### src/rtl/fsm_debounce_pkg.sv
// Shared definitions for the debounce front end: FSM state encoding and
// legal parameter bounds.
package fsm_debounce_pkg;

  typedef enum logic [1:0] {
    STABLE_LOW  = 2'b00,
    PEND_HIGH   = 2'b01,
    STABLE_HIGH = 2'b11,
    PEND_LOW    = 2'b10
  } db_state_t;

  localparam int unsigned SYNC_STAGES_MIN     = 2;
  localparam int unsigned SYNC_STAGES_MAX     = 4;
  localparam int unsigned DEBOUNCE_CYCLES_MIN = 2;
  localparam int unsigned GLITCH_W_MIN        = 1;

endpackage

### src/rtl/sync_ff_chain.sv
// Plain flop chain that brings an asynchronous input into the clk domain.
module sync_ff_chain
  import fsm_debounce_pkg::*;
#(
  parameter int unsigned SYNC_STAGES = 2
) (
  input  logic clk,
  input  logic rst,
  input  logic d,
  output logic q
);

  if (SYNC_STAGES < SYNC_STAGES_MIN || SYNC_STAGES > SYNC_STAGES_MAX) begin : g_bad_stages
    $error("sync_ff_chain: SYNC_STAGES out of range");
  end

  logic [SYNC_STAGES-1:0] chain;

  always_ff @(posedge clk or negedge rst) begin
    if (!rst) chain <= '0;
    else      chain <= {chain[SYNC_STAGES-2:0], d};
  end

  assign q = chain[SYNC_STAGES-1];

endmodule

### src/rtl/fsm_debounce_sync.sv
// Synchronises a raw input and debounces it with a 4-state FSM; reports an
// open debounce window and counts aborted windows (saturating).
module fsm_debounce_sync
  import fsm_debounce_pkg::*;
#(
  parameter int unsigned SYNC_STAGES     = 2,
  parameter int unsigned DEBOUNCE_CYCLES = 16,
  parameter int unsigned GLITCH_W        = 8,
  localparam int unsigned CNT_W          = $clog2(DEBOUNCE_CYCLES)
) (
  input  logic                clk,
  input  logic                rst,
  input  logic                din_raw,
  output logic                dout,
  output logic                busy,
  output logic [GLITCH_W-1:0] glitch_cnt
);

  if (DEBOUNCE_CYCLES < DEBOUNCE_CYCLES_MIN || GLITCH_W < GLITCH_W_MIN) begin : g_bad_params
    $error("fsm_debounce_sync: parameter below legal minimum");
  end

  localparam logic [CNT_W-1:0] CNT_LAST = CNT_W'(DEBOUNCE_CYCLES - 1);

  logic             s;
  db_state_t        state, state_n;
  logic [CNT_W-1:0] cnt, cnt_n;
  logic             dout_n, busy_n, glitch_hit;
  logic [GLITCH_W-1:0] glitch_n;

  sync_ff_chain #(.SYNC_STAGES(SYNC_STAGES)) u_sync (
    .clk (clk),
    .rst (rst),
    .d   (din_raw),
    .q   (s)
  );

  always_ff @(posedge clk or negedge rst) begin
    if (!rst) begin
      state      <= STABLE_LOW;
      cnt        <= '0;
      dout       <= 1'b0;
      busy       <= 1'b0;
      glitch_cnt <= '0;
    end else begin
      state      <= state_n;
      cnt        <= cnt_n;
      dout       <= dout_n;
      busy       <= busy_n;
      glitch_cnt <= glitch_n;
    end
  end

  always_comb begin
    state_n    = state;
    cnt_n      = cnt;
    dout_n     = dout;
    glitch_hit = 1'b0;
    case (state)
      STABLE_LOW: if (s) begin
        state_n = PEND_HIGH;
        cnt_n   = CNT_W'(1);
      end
      PEND_HIGH: begin
        if (!s) begin
          state_n    = STABLE_LOW;
          cnt_n      = '0;
          glitch_hit = 1'b1;
        end else if (cnt == CNT_LAST) begin
          state_n = STABLE_HIGH;
          dout_n  = 1'b1;
          cnt_n   = '0;
        end else begin
          cnt_n = cnt + 1'b1;
        end
      end
      STABLE_HIGH: if (!s) begin
        state_n = PEND_LOW;
        cnt_n   = CNT_W'(1);
      end
      PEND_LOW: begin
        if (s) begin
          state_n    = STABLE_HIGH;
          cnt_n      = '0;
          glitch_hit = 1'b1;
        end else if (cnt == CNT_LAST) begin
          state_n = STABLE_LOW;
          dout_n  = 1'b0;
          cnt_n   = '0;
        end else begin
          cnt_n = cnt + 1'b1;
        end
      end
      default: begin
        state_n = STABLE_LOW;
        cnt_n   = '0;
        dout_n  = 1'b0;
      end
    endcase

    // busy is registered from the next state so it lines up with state itself
    busy_n   = (state_n == PEND_HIGH) || (state_n == PEND_LOW);
    glitch_n = (glitch_hit && (glitch_cnt != '1)) ? glitch_cnt + 1'b1 : glitch_cnt;
  end

endmodule

### config.mk
export PLATFORM = ihp-sg13g2
export DESIGN_NAME = fsm_debounce_sync
export DESIGN_NICKNAME = d
export VERILOG_FILES = /design/src/rtl/fsm_debounce_pkg.sv /design/src/rtl/sync_ff_chain.sv /design/src/rtl/fsm_debounce_sync.sv
export SDC_FILE = /design/constraint.sdc
export NUM_CORES = 1
export LEC_CHECK = 0
export BUFFER_PORTS_ARGS = -buffer_cell sg13g2_buf_2
export CORE_MARGIN = 30
export CORE_UTILIZATION = 35
export CTS_BUF_LIST = sg13g2_buf_2 sg13g2_buf_4 sg13g2_buf_8
export CTS_CLUSTER_DIAMETER = 200
export DETAILED_ROUTE_END_ITERATION = 8
export MAX_ROUTING_LAYER = Metal4
export PLACE_DENSITY = 0.57
export RECOVER_POWER = 25
export SLEW_MARGIN = 20
export SYNTH_ARGS = -nofsm -noshare
export SYNTH_HDL_FRONTEND = slang
export SYNTH_SLANG_ARGS = --single-unit
### constraint.sdc
create_clock -name clk -period 1.3 [get_ports clk]
set_clock_uncertainty 0.1 [all_clocks]
set_input_delay 0.13 -clock clk [delete_from_list [all_inputs] [get_ports clk]]
set_output_delay 0.13 -clock clk [all_outputs]
set_load 0.02 [all_outputs]
# Word level (Yosys, flattened, before mapping)
# Cells that the tools add are included.
# word_totals
out_inout_bits	10
register_bits	18
input_bits	3
wordCells	48
# classes
n_reduce_logical	6
eq_ne	13
add_sub_neg	2
mux	21
# ops
operator	count
$mux 4	5
$pmux 4 s4	1
$mux 2	6
$add 8x1->8 const B	1
$ne 2x2->1 const B	4
$ne 8x8->1 const B	1
$pmux 2 s4	1
$eq 2x2->1 const B	3
$mux 1	6
$reduce_and 5->1	1
$add 4x1->4 const B	1
$eq 2x1->1 const B	2
$eq 4x4->1 const B	1
$ne 2x1->1 const B	2
$pmux 1 s2	2
$logic_not 2->1	1
$reduce_and 2->1	1
$reduce_bool 2->1	1
$logic_and 1x1->1	1
$logic_or 1x1->1	1

# Longest topological paths before layout
# Gate-level depths: netlist of run 1.
# logic_depth
depth_word	6
mapped_depth	6
ltp_nobuf	4

# Modules after synthesis
# From an unflattened synthesis of run 1, not the netlist that was laid out.
# unflattened
hier_cells	97
hier_area_um2	1710.8
# by_module_without_submodules
module	cells_per_inst	n_inst	seq_area_each_um2	area_each_um2
fsm_debounce_sync	95	1	783.8	1612.8
sync_ff_chain	2	1	98.0	98.0

# Least setup slack after synthesis of run 1
# OpenSTA, ideal clock, no wires.
# synth_timing
path_kind	register to register
start	register glitch_cnt[1]
end	register glitch_cnt[6]
period_less_slack_ns	1.067
required_time_ns	1.078
t_arrival_ns	0.844
setup_slack_ns	0.233
path_buffers	0
stages_incl_launch_ff	4
setup_ns	0.122
cell_sequence	dfrbpq_1 -> nand4_1 -> nor4_2 -> mux2_1
# synth_between
elab_chain_cells	2
elab_cells_between_ends	3
cone_classes	add/sub: 1; eq/ne: 1; reduce/logical: 1
# synth_lines
element	line	source
start: declaration	fsm_debounce_sync.sv:16	output logic [GLITCH_W-1:0] glitch_cnt
start signal: assignment	fsm_debounce_sync.sv:50	glitch_cnt <= glitch_n;
parallel branches: the longest is 2 deep, another holds $add 8x1->8	n/a	
# Several ways; the timed one is not identified.
# A chain may end at the register's enable or synchronous reset.

# Worst setup path in the final report of run 1
# layout_timing
start	register state[1]
end	register glitch_cnt[6]
# layout_between
elab_chain_cells	3
elab_cells_between_ends	4
cone_classes	eq/ne: 2; mux: 1; reduce/logical: 1
# layout_lines
element	line	source
start: declaration	fsm_debounce_sync.sv:26	db_state_t state, state_n;
start signal: assignment	fsm_debounce_sync.sv:46	state <= state_n;
$eq 2x2->1 or $eq 2x1->1 (tied branches)	fsm_debounce_sync.sv:59	case (state)
$pmux 1 s2 *	fsm_debounce_sync.sv:59	
$logic_and 1x1->1 *	fsm_debounce_sync.sv:103	glitch_n = (glitch_hit && (glitch_cnt != '1)) ? glitch_cnt + 1'b1 : glitch_cnt;
# Every way passes the cells marked *; elsewhere a longest branch is shown, timed or not.

==> results of run 1 <==
[state kept, by name (all words and copies together) (netlist names)]
name          cells
glitch_cnt        8
cnt               4
state             2
u_sync.chain      2
busy              1
dout              1
[how the worst min path moves through the flow]
stage | slack [ns] | endpoint | cells past startpoint
2_1_floorplan | 0.06 | u_sync.chain[0] | 0
3_3_place_gp | 0.09 | u_sync.chain[1] | 0
3_5_place_dp | 0.09 | u_sync.chain[1] | 0
4_1_cts | 0.08 | cnt[1] | 1
5_1_grt | 0.10 | u_sync.chain[1] | 0
6_report | 0.09 | u_sync.chain[1] | 0
[area by class of cell]
type / instances / area [um^2] / share of cell area, %
Multi-Input combinational cell: 70 / 733 / 38.3
Sequential cell: 18 / 882 / 46.1
Timing Repair Buffer: 19 / 167 / 8.72
Clock inverter: 2 / 10.9 / 0.569
Inverter: 9 / 49.0 / 2.56
Clock buffer: 5 / 72.6 / 3.79
[worst reg2reg max path, stage by stage, from the launching register on]
cell      delay [ns]
dfrbpq_1        0.24
nor2_1          0.08
a22oi_1         0.21
nor4_2          0.20
mux2_1          0.19
[metrics by stage]
step	hold slack [ns]	instances	total power, mW
floorplan	0.0622	102	1.09
global placement	0.0892	115	1.19
detailed placement	0.0855	115	1.19
CTS	0.0799	123	1.47
global route	0.102	123	1.52
finish	0.0944	123	1.45
[placed cells by master, fill, tap and decap left out, drive strengths merged, types with 4 or more instances in the layout]
cell type and n:
a21oi 4, a22oi 7, buf 23, dfrbpq 18, inv 11, mux2 8, nand2 5, nand3 6
nor2 10, o21ai 10
[logic make-up (layout without fill, tap and decap cells)]
| logic type | Yosys count | count (layout) | share of synthesized area, % |
|---|---|---|---|
| compound gates | 23 | 23 | 13.0 |
| simple gates | 38 | 38 | 19.6 |
| xor+xnor | 1 | 1 | 0.824 |
| flops | 18 | 18 | 50.1 |
| mux | 8 | 8 | 8.24 |
| buf+inv | 14 | 35 | 8.34 |
[metal layers]
metal | part of all wire, % | wire length, um | vias up
Metal5 | 0 | 0 | -
Metal4 | 1.5 | 43 | 0
Metal3 | 46 | 1320 | 13
Metal2 | 52 | 1480 | 340
Metal1 | - | - | 414
[power groups by stage]
stage | Sequential [mW] | Clock, mW | Combinational, mW
after floorplan | 0.971 | 0 | 0.123
after global placement | 0.939 | 0 | 0.253
after detailed placement | 0.939 | 0 | 0.255
after CTS | 0.930 | 0.281 | 0.259
after global routing | 0.941 | 0.305 | 0.277
final | 0.930 | 0.270 | 0.249
==> impl_results.md, run 1 <==
- Synth Cell Area: 1760 um^2
- Worst EP arrival: ~1.1 ns
- R2r endpoint: glitch_cnt[6]
- Placed instance area: 1820 um^2
- Synth top area cells: dfrbpq_1 50%, mux2_1 8.2%, o21ai_1 5.2%
- Inserted Clock Buffers: 5
- Critical-path cell list: nor2_1 -> a22oi_1 -> nor4_2 -> mux2_1
- Leak: roughly 190 nW
- TAP cells: 0
- Crit start category: flip-flop
- Iter 0 DRT Violations: 47
- DRT Pass-1 Iters: 4
- Avg Inst Size Synth: 17.3 um^2
- Fill count: 297
- Via count: 767
- Most frequent cells after synthesis: 18 x dfrbpq_1, 10 x nor2_1, 10 x o21ai_1
- Vias per cell: 6.24
- Die height: between 100 and 150 um
- Clock Power Share: 18.7%
- Crit path buf inv count: 0
- Core Rows: 18
- Root Driver: buf_4
- Peak VDD IR: 0.00648 V
- Metal2 global-route usage: about 5.6%
- Critical path type: reg2reg
- Final Wtd Congestion: roughly 0.6
- GRT Metal3 Usage: roughly 4.0%
- Initial antenna violation count: 0
- First-pass GRT wire length: 4590 um
- Core box area: 4800 um^2
- Final Hold Viols: 0
- Seq pwr share: 64.2%
- Largest fanout on the critical path: 8
- PostCTS Resize Cnt: 0
- Hold buffers post-CTS: 1
- Flop-to-flop setup slack: ~0.16 ns
- Synth area leader: dfrbpq_1
- Pins over their fanout limit: 0
- Power Internal: 1.12 mW
- Switching pwr: 0.326 mW
- GR Util All Layers: 3.27%
- Delay-heaviest family, CP: simple AND/OR/NAND/NOR gates
- Layout area overhead: 8.65%
- Sequential share of the synthesized area: between 50% and 60%
- Insertion delay to the later sink of the worst-skew pair: 0.18 ns
- Crit end category: flip-flop
- Post-Syn Nets: 105
- Max clock buf depth: 2
- Share of cells above drive strength 1: 13.8%
- Critical path startpoint: state[1]
- Slowest stage delay, CP: 0.24 ns
- Final design utilization: 39.9%
- DP HPWL: 2190 um
- H-tree depth: 2
- Max-slew violation count: 0
- Switching Share: 22.5%
- Tcrit/Tclk final: 87.6%
- Setup violators final: 0
- Worst R2R Start: state[1]
- Prevailing post-synth register cell: dfrbpq_1
- Total power per unit cell area: 757 nW/um^2
- Required @ worst endpoint: ~1.3 ns
- Post-route setup TNS: 0 ns
- Post-CTS Setup Bufs: 0
- Yosys reg bits: 18
- Hold path startpoint: u_sync.chain[0]
- Routed len/inst: approximately 23 um
- GRT busiest layer: Metal2
- Logic pwr share: around 17%
- Period minus WS final: 1.14 ns
- Most common cell in the netlist: dfrbpq_1
- Fmax: a little under 900 MHz
- Status: complete, no violations
- CTS tree: done
- Unique masters post-synth: 25
- Final WS setup: 0.161 ns
- Max-slew headroom: 87.5%
- Setup WS pre-CTS: ~0.17 ns
- Final #Nets: roughly 130
- Worst Tran Pin Value: 0.314 ns
- Finished Cell Area: 1910 um^2
- Metal4 Track Usage GR: 0%
- Top-Level Pins: 13
- Warnings, synthesis: 1
- Clk pin slew, worst setup/hold paths: 0.04 ns
- Num Clock Sinks: 18
- FF-to-FF path depth: 4
- DRC Markers: 0
- Slowest-stage cell, CP: dfrbpq_1
- Max Cap Viol: 0
- Post-DRT Antenna Nets: 0
- DIE AREA: 17100 um^2
- Critical Path End: glitch_cnt[6]
- Number of global-route vias before repair: approximately 770
- ANT cells: 0
- Final Routed Wirelength: 2840 um
- Width of the chip: 131 um
- Synth top area share: 50.1%
- Worst path depth: 4
- Largest net degree at the start of global routing: 9
- Total gr overflow: 0
- Unrepaired setup endpoints after global routing: false
- Hold/Removal Path Class: reg2reg
- Synth Instances: 102
- Starting density of the core: 36.7%
- Buffers on Ports: 12
Note: power is estimated with default switching activity, not from simulation.
==> run 2, diff against run 1 <==
SYNTH_HIERARCHICAL = 1   (was unset)
==> run 2 against run 1 <==
Utilization barely moved; cell count fell by 4.1%; worst setup slack improved by 0.0090 ns; clock-buffer cell count unchanged; hold slack got worse by 0.033 ns; clock power barely moved; first-iteration DRC count increased by 11%; critical path type unchanged; synthesized cell count shrank 4.9%; routed wire length decreased by 1.2%; global-route usage hardly changed; total power fell by 2.1%; sequential share of layout area up 0.62 points.
==> impl_results.md, run 2 <==
- Largest net degree at the start of global routing: 9
- Peak VDD IR: between 0.003 and 0.004 V
- Insertion delay to the later sink of the worst-skew pair: between 0.15 and 0.2 ns
- Most frequent cells after synthesis: 18 x dfrbpq_1, 8 x nand3_1, 7 x nand2_1, 7 x nor2_1, 7 x o21ai_1
- Hold/Removal Path Class: in2async
- Post-DRT Antenna Nets: 0
- Unique masters post-synth: 24
- Prevailing post-synth register cell: dfrbpq_1
- Final Routed Wirelength: around 2800 um
- FF-to-FF path depth: 5
- Synth top area share: 51.5%
- Flop-to-flop setup slack: 0.17 ns
- DRT Pass-1 Iters: 5
- Setup violators final: 0
- Metal3 wire length: 1220 um
- Metal4 routed WL: around 23 um
- Leak: 184 nW
- Synth Cell Area: 1710 um^2
- Commonest non-fill, non-tap cells in the layout: 18 x dfrbpq_1, 11 x buf_2, 8 x nand3_1
- Total power per unit cell area: about 750 nW/um^2
- Routed len/inst: 23.8 um
- Crit end category: flip-flop
- Iter 0 DRT Violations: 52
- Synth Instances: 97
- Max reg flops: 8
- Clk pin slew, worst setup/hold paths: 0.04 ns
- First-pass GRT wire length: 4390 um
- Required @ worst endpoint: approximately 1.3 ns
- TAP cells: 0
- Period minus WS final: 1.13 ns
- Post-synthesis compound-gate area fraction: 11.0%
- Layout area overhead: 10.4%
- ANT cells: 0
- Vias per cell: 6.40
- Top-Level Pins: 13
- Avg Inst Size Synth: roughly 18 um^2
- Worst R2R Start: state[1]
- Post-CTS Setup Bufs: 0
- Finished Cell Area: 1890 um^2
- Fmax: 885 MHz
- WHS: 0.0614 ns
- Core box area: between 4000 and 5000 um^2
- Largest fanout on the critical path: 7
- Final Hold Viols: 0
- Critical path type: reg2reg
- Initial antenna violation count: 0
- Max Cap Viol: 0
- Width of the chip: roughly 130 um
- DIE AREA: 16900 um^2
- Biggest register: glitch_cnt
- Post-route setup TNS: 0 ns
- Max-slew headroom: 87.7%
- Yosys reg bits: 18
- Xor-xnor portion of the synthesized cell area: 0.848%
- Root Driver: buf_4
- Warnings, synthesis: 4
- R2r endpoint: glitch_cnt[5]
- Register Area: 882 um^2
- Via count: 755
- Share of cells above drive strength 1: 15.3%
- Final Power: between 1 and 1.5 mW
- Total gr overflow: 0
- DRC Markers: 0
- Inserted Clock Buffers: 5
- Crit start category: flip-flop
- Worst EP arrival: about 1.1 ns
- Starting density of the core: 36.1%
- Status: complete, no violations
- Worst Tran Pin Value: 0.308 ns
- Die height: 130 um
- Post-synthesis simple-gate area fraction: a little under a quarter
- Final design utilization: 39.9%
- GR Util All Layers: ~3.3%
- Largest family of logic cells by synthesized area: simple AND/OR/NAND/NOR gates
- CTS tree: done
- Mux cell area share after synthesis: 7.53%
- Pins over their fanout limit: 0
- Most common cell in the netlist: dfrbpq_1
- Number of global-route vias before repair: 739
- Synth top area cells: dfrbpq_1 52%, mux2_1 6.4%, nand3_1 4.2%
- Max clock buf depth: 2
- Commonest non-fill, non-tap cell in the layout: dfrbpq_1
- Num Clock Sinks: 18
- Max-slew violation count: 0
- Synth area leader: dfrbpq_1
- Core Rows: 18
- H-tree depth: 2
- Post-Syn Nets: 100
- Final Wtd Congestion: 0.600
- Buffers on Ports: 12
- Area of the multi-input gates: 740 um^2
- Fill count: between 300 and 400
- Wl on Metal2: 1570 um
- Unrepaired setup endpoints after global routing: false
- Final #Nets: 121
- Sequential share of the synthesized area: 51.5%
- Placed instance area: ~1800 um^2
- Regs by FF count: glitch_cnt x8, cnt x4
- Tcrit/Tclk final: 86.9%
[run 2: worst max-delay path by stage]
stage                   from       endpoint  slack, ns  depth (start not counted)
floorplan           state[0]  glitch_cnt[6]       0.23                          5
global placement    state[1]  glitch_cnt[5]       0.21                          5
detailed placement  state[1]  glitch_cnt[5]       0.18                          5
CTS                 state[1]  glitch_cnt[5]       0.17                          5
global route        state[1]  glitch_cnt[5]       0.11                          5
finish              state[1]  glitch_cnt[5]       0.17                          5
[run 2: what timing repair did]
item / in CTS / in global routing
resized for setup: 0 / 0
hold endpoints to repair: 1 / 0
hold buffers: 1 / 0
[run 2: critical path, cell delays in order (launching register included)]
cell      delay [ns]
dfrbpq_1        0.26
nor2b_1         0.14
mux2_2          0.15
buf_1           0.12
nand3_1         0.11
mux2_1          0.15
[run 2: kinds of logic (layout without fill, tap and decap cells)]
logic type      count (synthesis)  in the layout
simple gates                   44             44
compound gates                 19             19
flops                          18             18
buf+inv                         8             29
mux                             7              7
xor+xnor                        1              1
[run 2: layout make-up]
| class | count | area share, % |
|---|---|---|
| flip-flops and latches | 18 | 46.7 |
| multi-input cells | 71 | 39.2 |
| repair buffers | 19 | 8.84 |
| clock buffers | 5 | 3.84 |
| inverters | 3 | 0.865 |
| clock inverters | 2 | 0.576 |
[run 2: stage by stage]
stage	worst slack, ns	std cells
2_1_floorplan	0.229	97
3_3_place_gp	0.212	110
3_5_place_dp	0.177	110
4_1_cts	0.165	118
5_1_grt	0.107	118
6_report	0.170	118
[run 2: metal layers]
metal	up-vias	share of wire, %	track usage (%)
Metal5	-	0	-
Metal4	0	0.82	0
Metal3	12	43	3.91
Metal2	341	56	5.74
Metal1	402	-	-
[run 2: report_power, final]
group | switching (mW) | total (mW) | internal [mW]
Clock | 0.124 | 0.270 | 0.146
Sequential | 0.0766 | 0.933 | 0.856
Combinational | 0.116 | 0.216 | 0.100
Total | 0.317 | 1.42 | 1.10
==> run 3, diff against run 2 <==
CORE_UTILIZATION = 25   (was 35)
PLACE_DENSITY = 0.46   (was 0.57)
clock period = 0.95 ns   (was 1.3 ns; I/O delays follow)
==> run 3 against run 2 <==
The flow now finishes with violations (negative setup slack); first-iteration DRC count decreased by 5.8%; design area rose by 15%; combinational power is 110% higher; sequential cell count unchanged; hold slack gained 0.015 ns; sequential power grew 32%; non-clock buffer count up 32; routed wire length rose by 15%; fmax rose by 14%.
==> impl_results.md, run 3 (synthesized netlist as in run 2, its figures left out) <==
- Status: complete, but fails checks
- Failing checks: negative setup slack
- Final Routed Wirelength: 3230 um
- Fmax: 1010 MHz
- Required @ worst endpoint: between 0.9 and 1 ns
- DP HPWL: 2490 um
- Starting density of the core: 26.3%
- Inserted Clock Buffers: 5
- DRT Pass-1 Iters: 4
- Share of cells above drive strength 1: between 20% and 30%
- WHS: 0.0767 ns
- Commonest non-fill, non-tap cell in the layout: buf_1
- Metal4 Track Usage GR: 0%
- Setup WS pre-CTS: -0.0719 ns
- Tcrit/Tclk final: 104%
- Regs by FF count: glitch_cnt x8, cnt x4
- Critical-path cell list: nor2b_2 -> mux2_2 -> buf_2 -> nand3_1 -> mux2_1
- Iter 0 DRT Violations: 49
- Number of global-route vias before repair: 879
- Width of the chip: 143 um
- H-tree depth: 2
- Post-DRT Antenna Nets: 0
- Non-Filler Instances: 151
- Max-slew violation count: 0
- Layout area overhead: 27.4%
- Max-slew headroom: roughly 93%
- Critical path type: reg2reg
- Final Wtd Congestion: 0.581
- Commonest non-fill, non-tap cells in the layout: 33 x buf_1, 16 x buf_2, 13 x dfrbpq_1
- DIE AREA: 20400 um^2
- Final Hold Viols: 0
- GRT Metal3 Usage: 3.61%
- Worst Tran Pin Value: 0.185 ns
- Slowest stage delay, CP: ~0.2 ns
- Clk pin slew, worst setup/hold paths: 0.04 ns
- GR Util All Layers: roughly 3.1%
- GRT busiest layer: Metal2
- ANT cells: 0
- Placed instance area: 1980 um^2
- Pins over their fanout limit: 0
- Max clock buf depth: 2
- Crit end category: flip-flop
- Leak: 278 nW
- Core Rows: 21
- Unrepaired setup endpoints after global routing: true
- Setup violators final: 5
- Buffers on Ports: 12
- Final WS setup: -0.0396 ns
- Final #Nets: 153
- Final Power: 2.07 mW
- Die height: 143 um
- Vias per cell: 5.80
- Insertion delay to the later sink of the worst-skew pair: 0.18 ns
- First-pass GRT wire length: roughly 5000 um
- Routed len/inst: 21.4 um
- Metal2 global-route usage: between 5 and 6%
- Placed Cells: 135
- TAP cells: 0
- Num Clock Sinks: 18
- Peak VDD IR: between 0.005 and 0.006 V
- Finished Cell Area: 2180 um^2
- Top-Level Pins: 13
- CTS tree: done
- Max reg flops: 8
- Total gr overflow: 0
- Biggest register: glitch_cnt
- Crit start category: flip-flop
- Worst EP arrival: about 0.96 ns
- Max Cap Viol: 0
- Largest fanout on the critical path: 4
- Total power per unit cell area: 948 nW/um^2
- Hold/Removal Path Class: in2async
- Period minus WS final: 0.990 ns
- Largest net degree at the start of global routing: 9
- Root Driver: buf_4
- Core box area: roughly 6500 um^2
- Slowest-stage cell, CP: dfrbpq_2
- DRC Markers: 0
- Via count: 876
- Initial antenna violation count: 0
[run 3: cell types whose count changed in the layout (fill, tap and decap cells not counted), sizes merged]
cell,previous run,this run
buf,23,56
[run 3: area by class of cell]
type / instances / area [um^2]
multi-input cells: 71 / 749
inverters: 3 / 16.3
repair buffers: 51 / 430
fillers: 441 / 4340
flip-flops and latches: 18 / 891
clock buffers: 6 / 81.6
clock inverters: 2 / 10.9
[run 3: repair_timing]
item | in CTS | in global routing
pin swaps | 2 | 6
hold endpoints to repair | 1 | 0
setup buffers | 4 | 3
gates resized for setup | 5 | 7
hold buffers | 1 | 0
endpoints found under the setup margin | 7 | 10
[run 3: worst paths after layout]
path,end,slack (ns),depth (start not counted),start
setup / recovery,glitch_cnt[5],-0.04,5,state[0]
hold / removal,glitch_cnt[3],0.08,1,rst
setup reg to reg,glitch_cnt[5],-0.04,5,state[0]
hold reg to reg,u_sync/chain[1],0.10,0,u_sync/chain[0]
max in group asynchronous,dout,0.42,2,rst
min in group clk,u_sync/chain[1],0.10,0,u_sync/chain[0]
[run 3: routing by layer]
metal | routed length, um | vias to the layer above
Metal2 | 1760 | 395
Metal4 | 29 | 0
Metal3 | 1440 | 8
Metal5 | 0 | -
Metal1 | - | 473
[run 3: stage by stage]
| stage | setup TNS (ns) | util [%] |
|---|---|---|
| after floorplan | -0.156 | - |
| after global placement | -0.115 | 30.4 |
| after detailed placement | -0.239 | 30.4 |
| after CTS | -0.127 | 32.9 |
| after global routing | -0.432 | 33.4 |
| final | -0.138 | 33.4 |
[run 3: worst max-delay path, delay by kind of cell, from the launching register on]
kind	cells	cell delay [ns]
and+or+nand+nor	2	0.19
DFF	1	0.20
buffers and inverters	1	0.10
muxes	2	0.29
[run 3: power by group]
part	switching (mW)	internal [mW]	total (mW)
Sequential	0.0493	1.18	1.23
Combinational	0.244	0.202	0.446
Clock	0.173	0.219	0.393
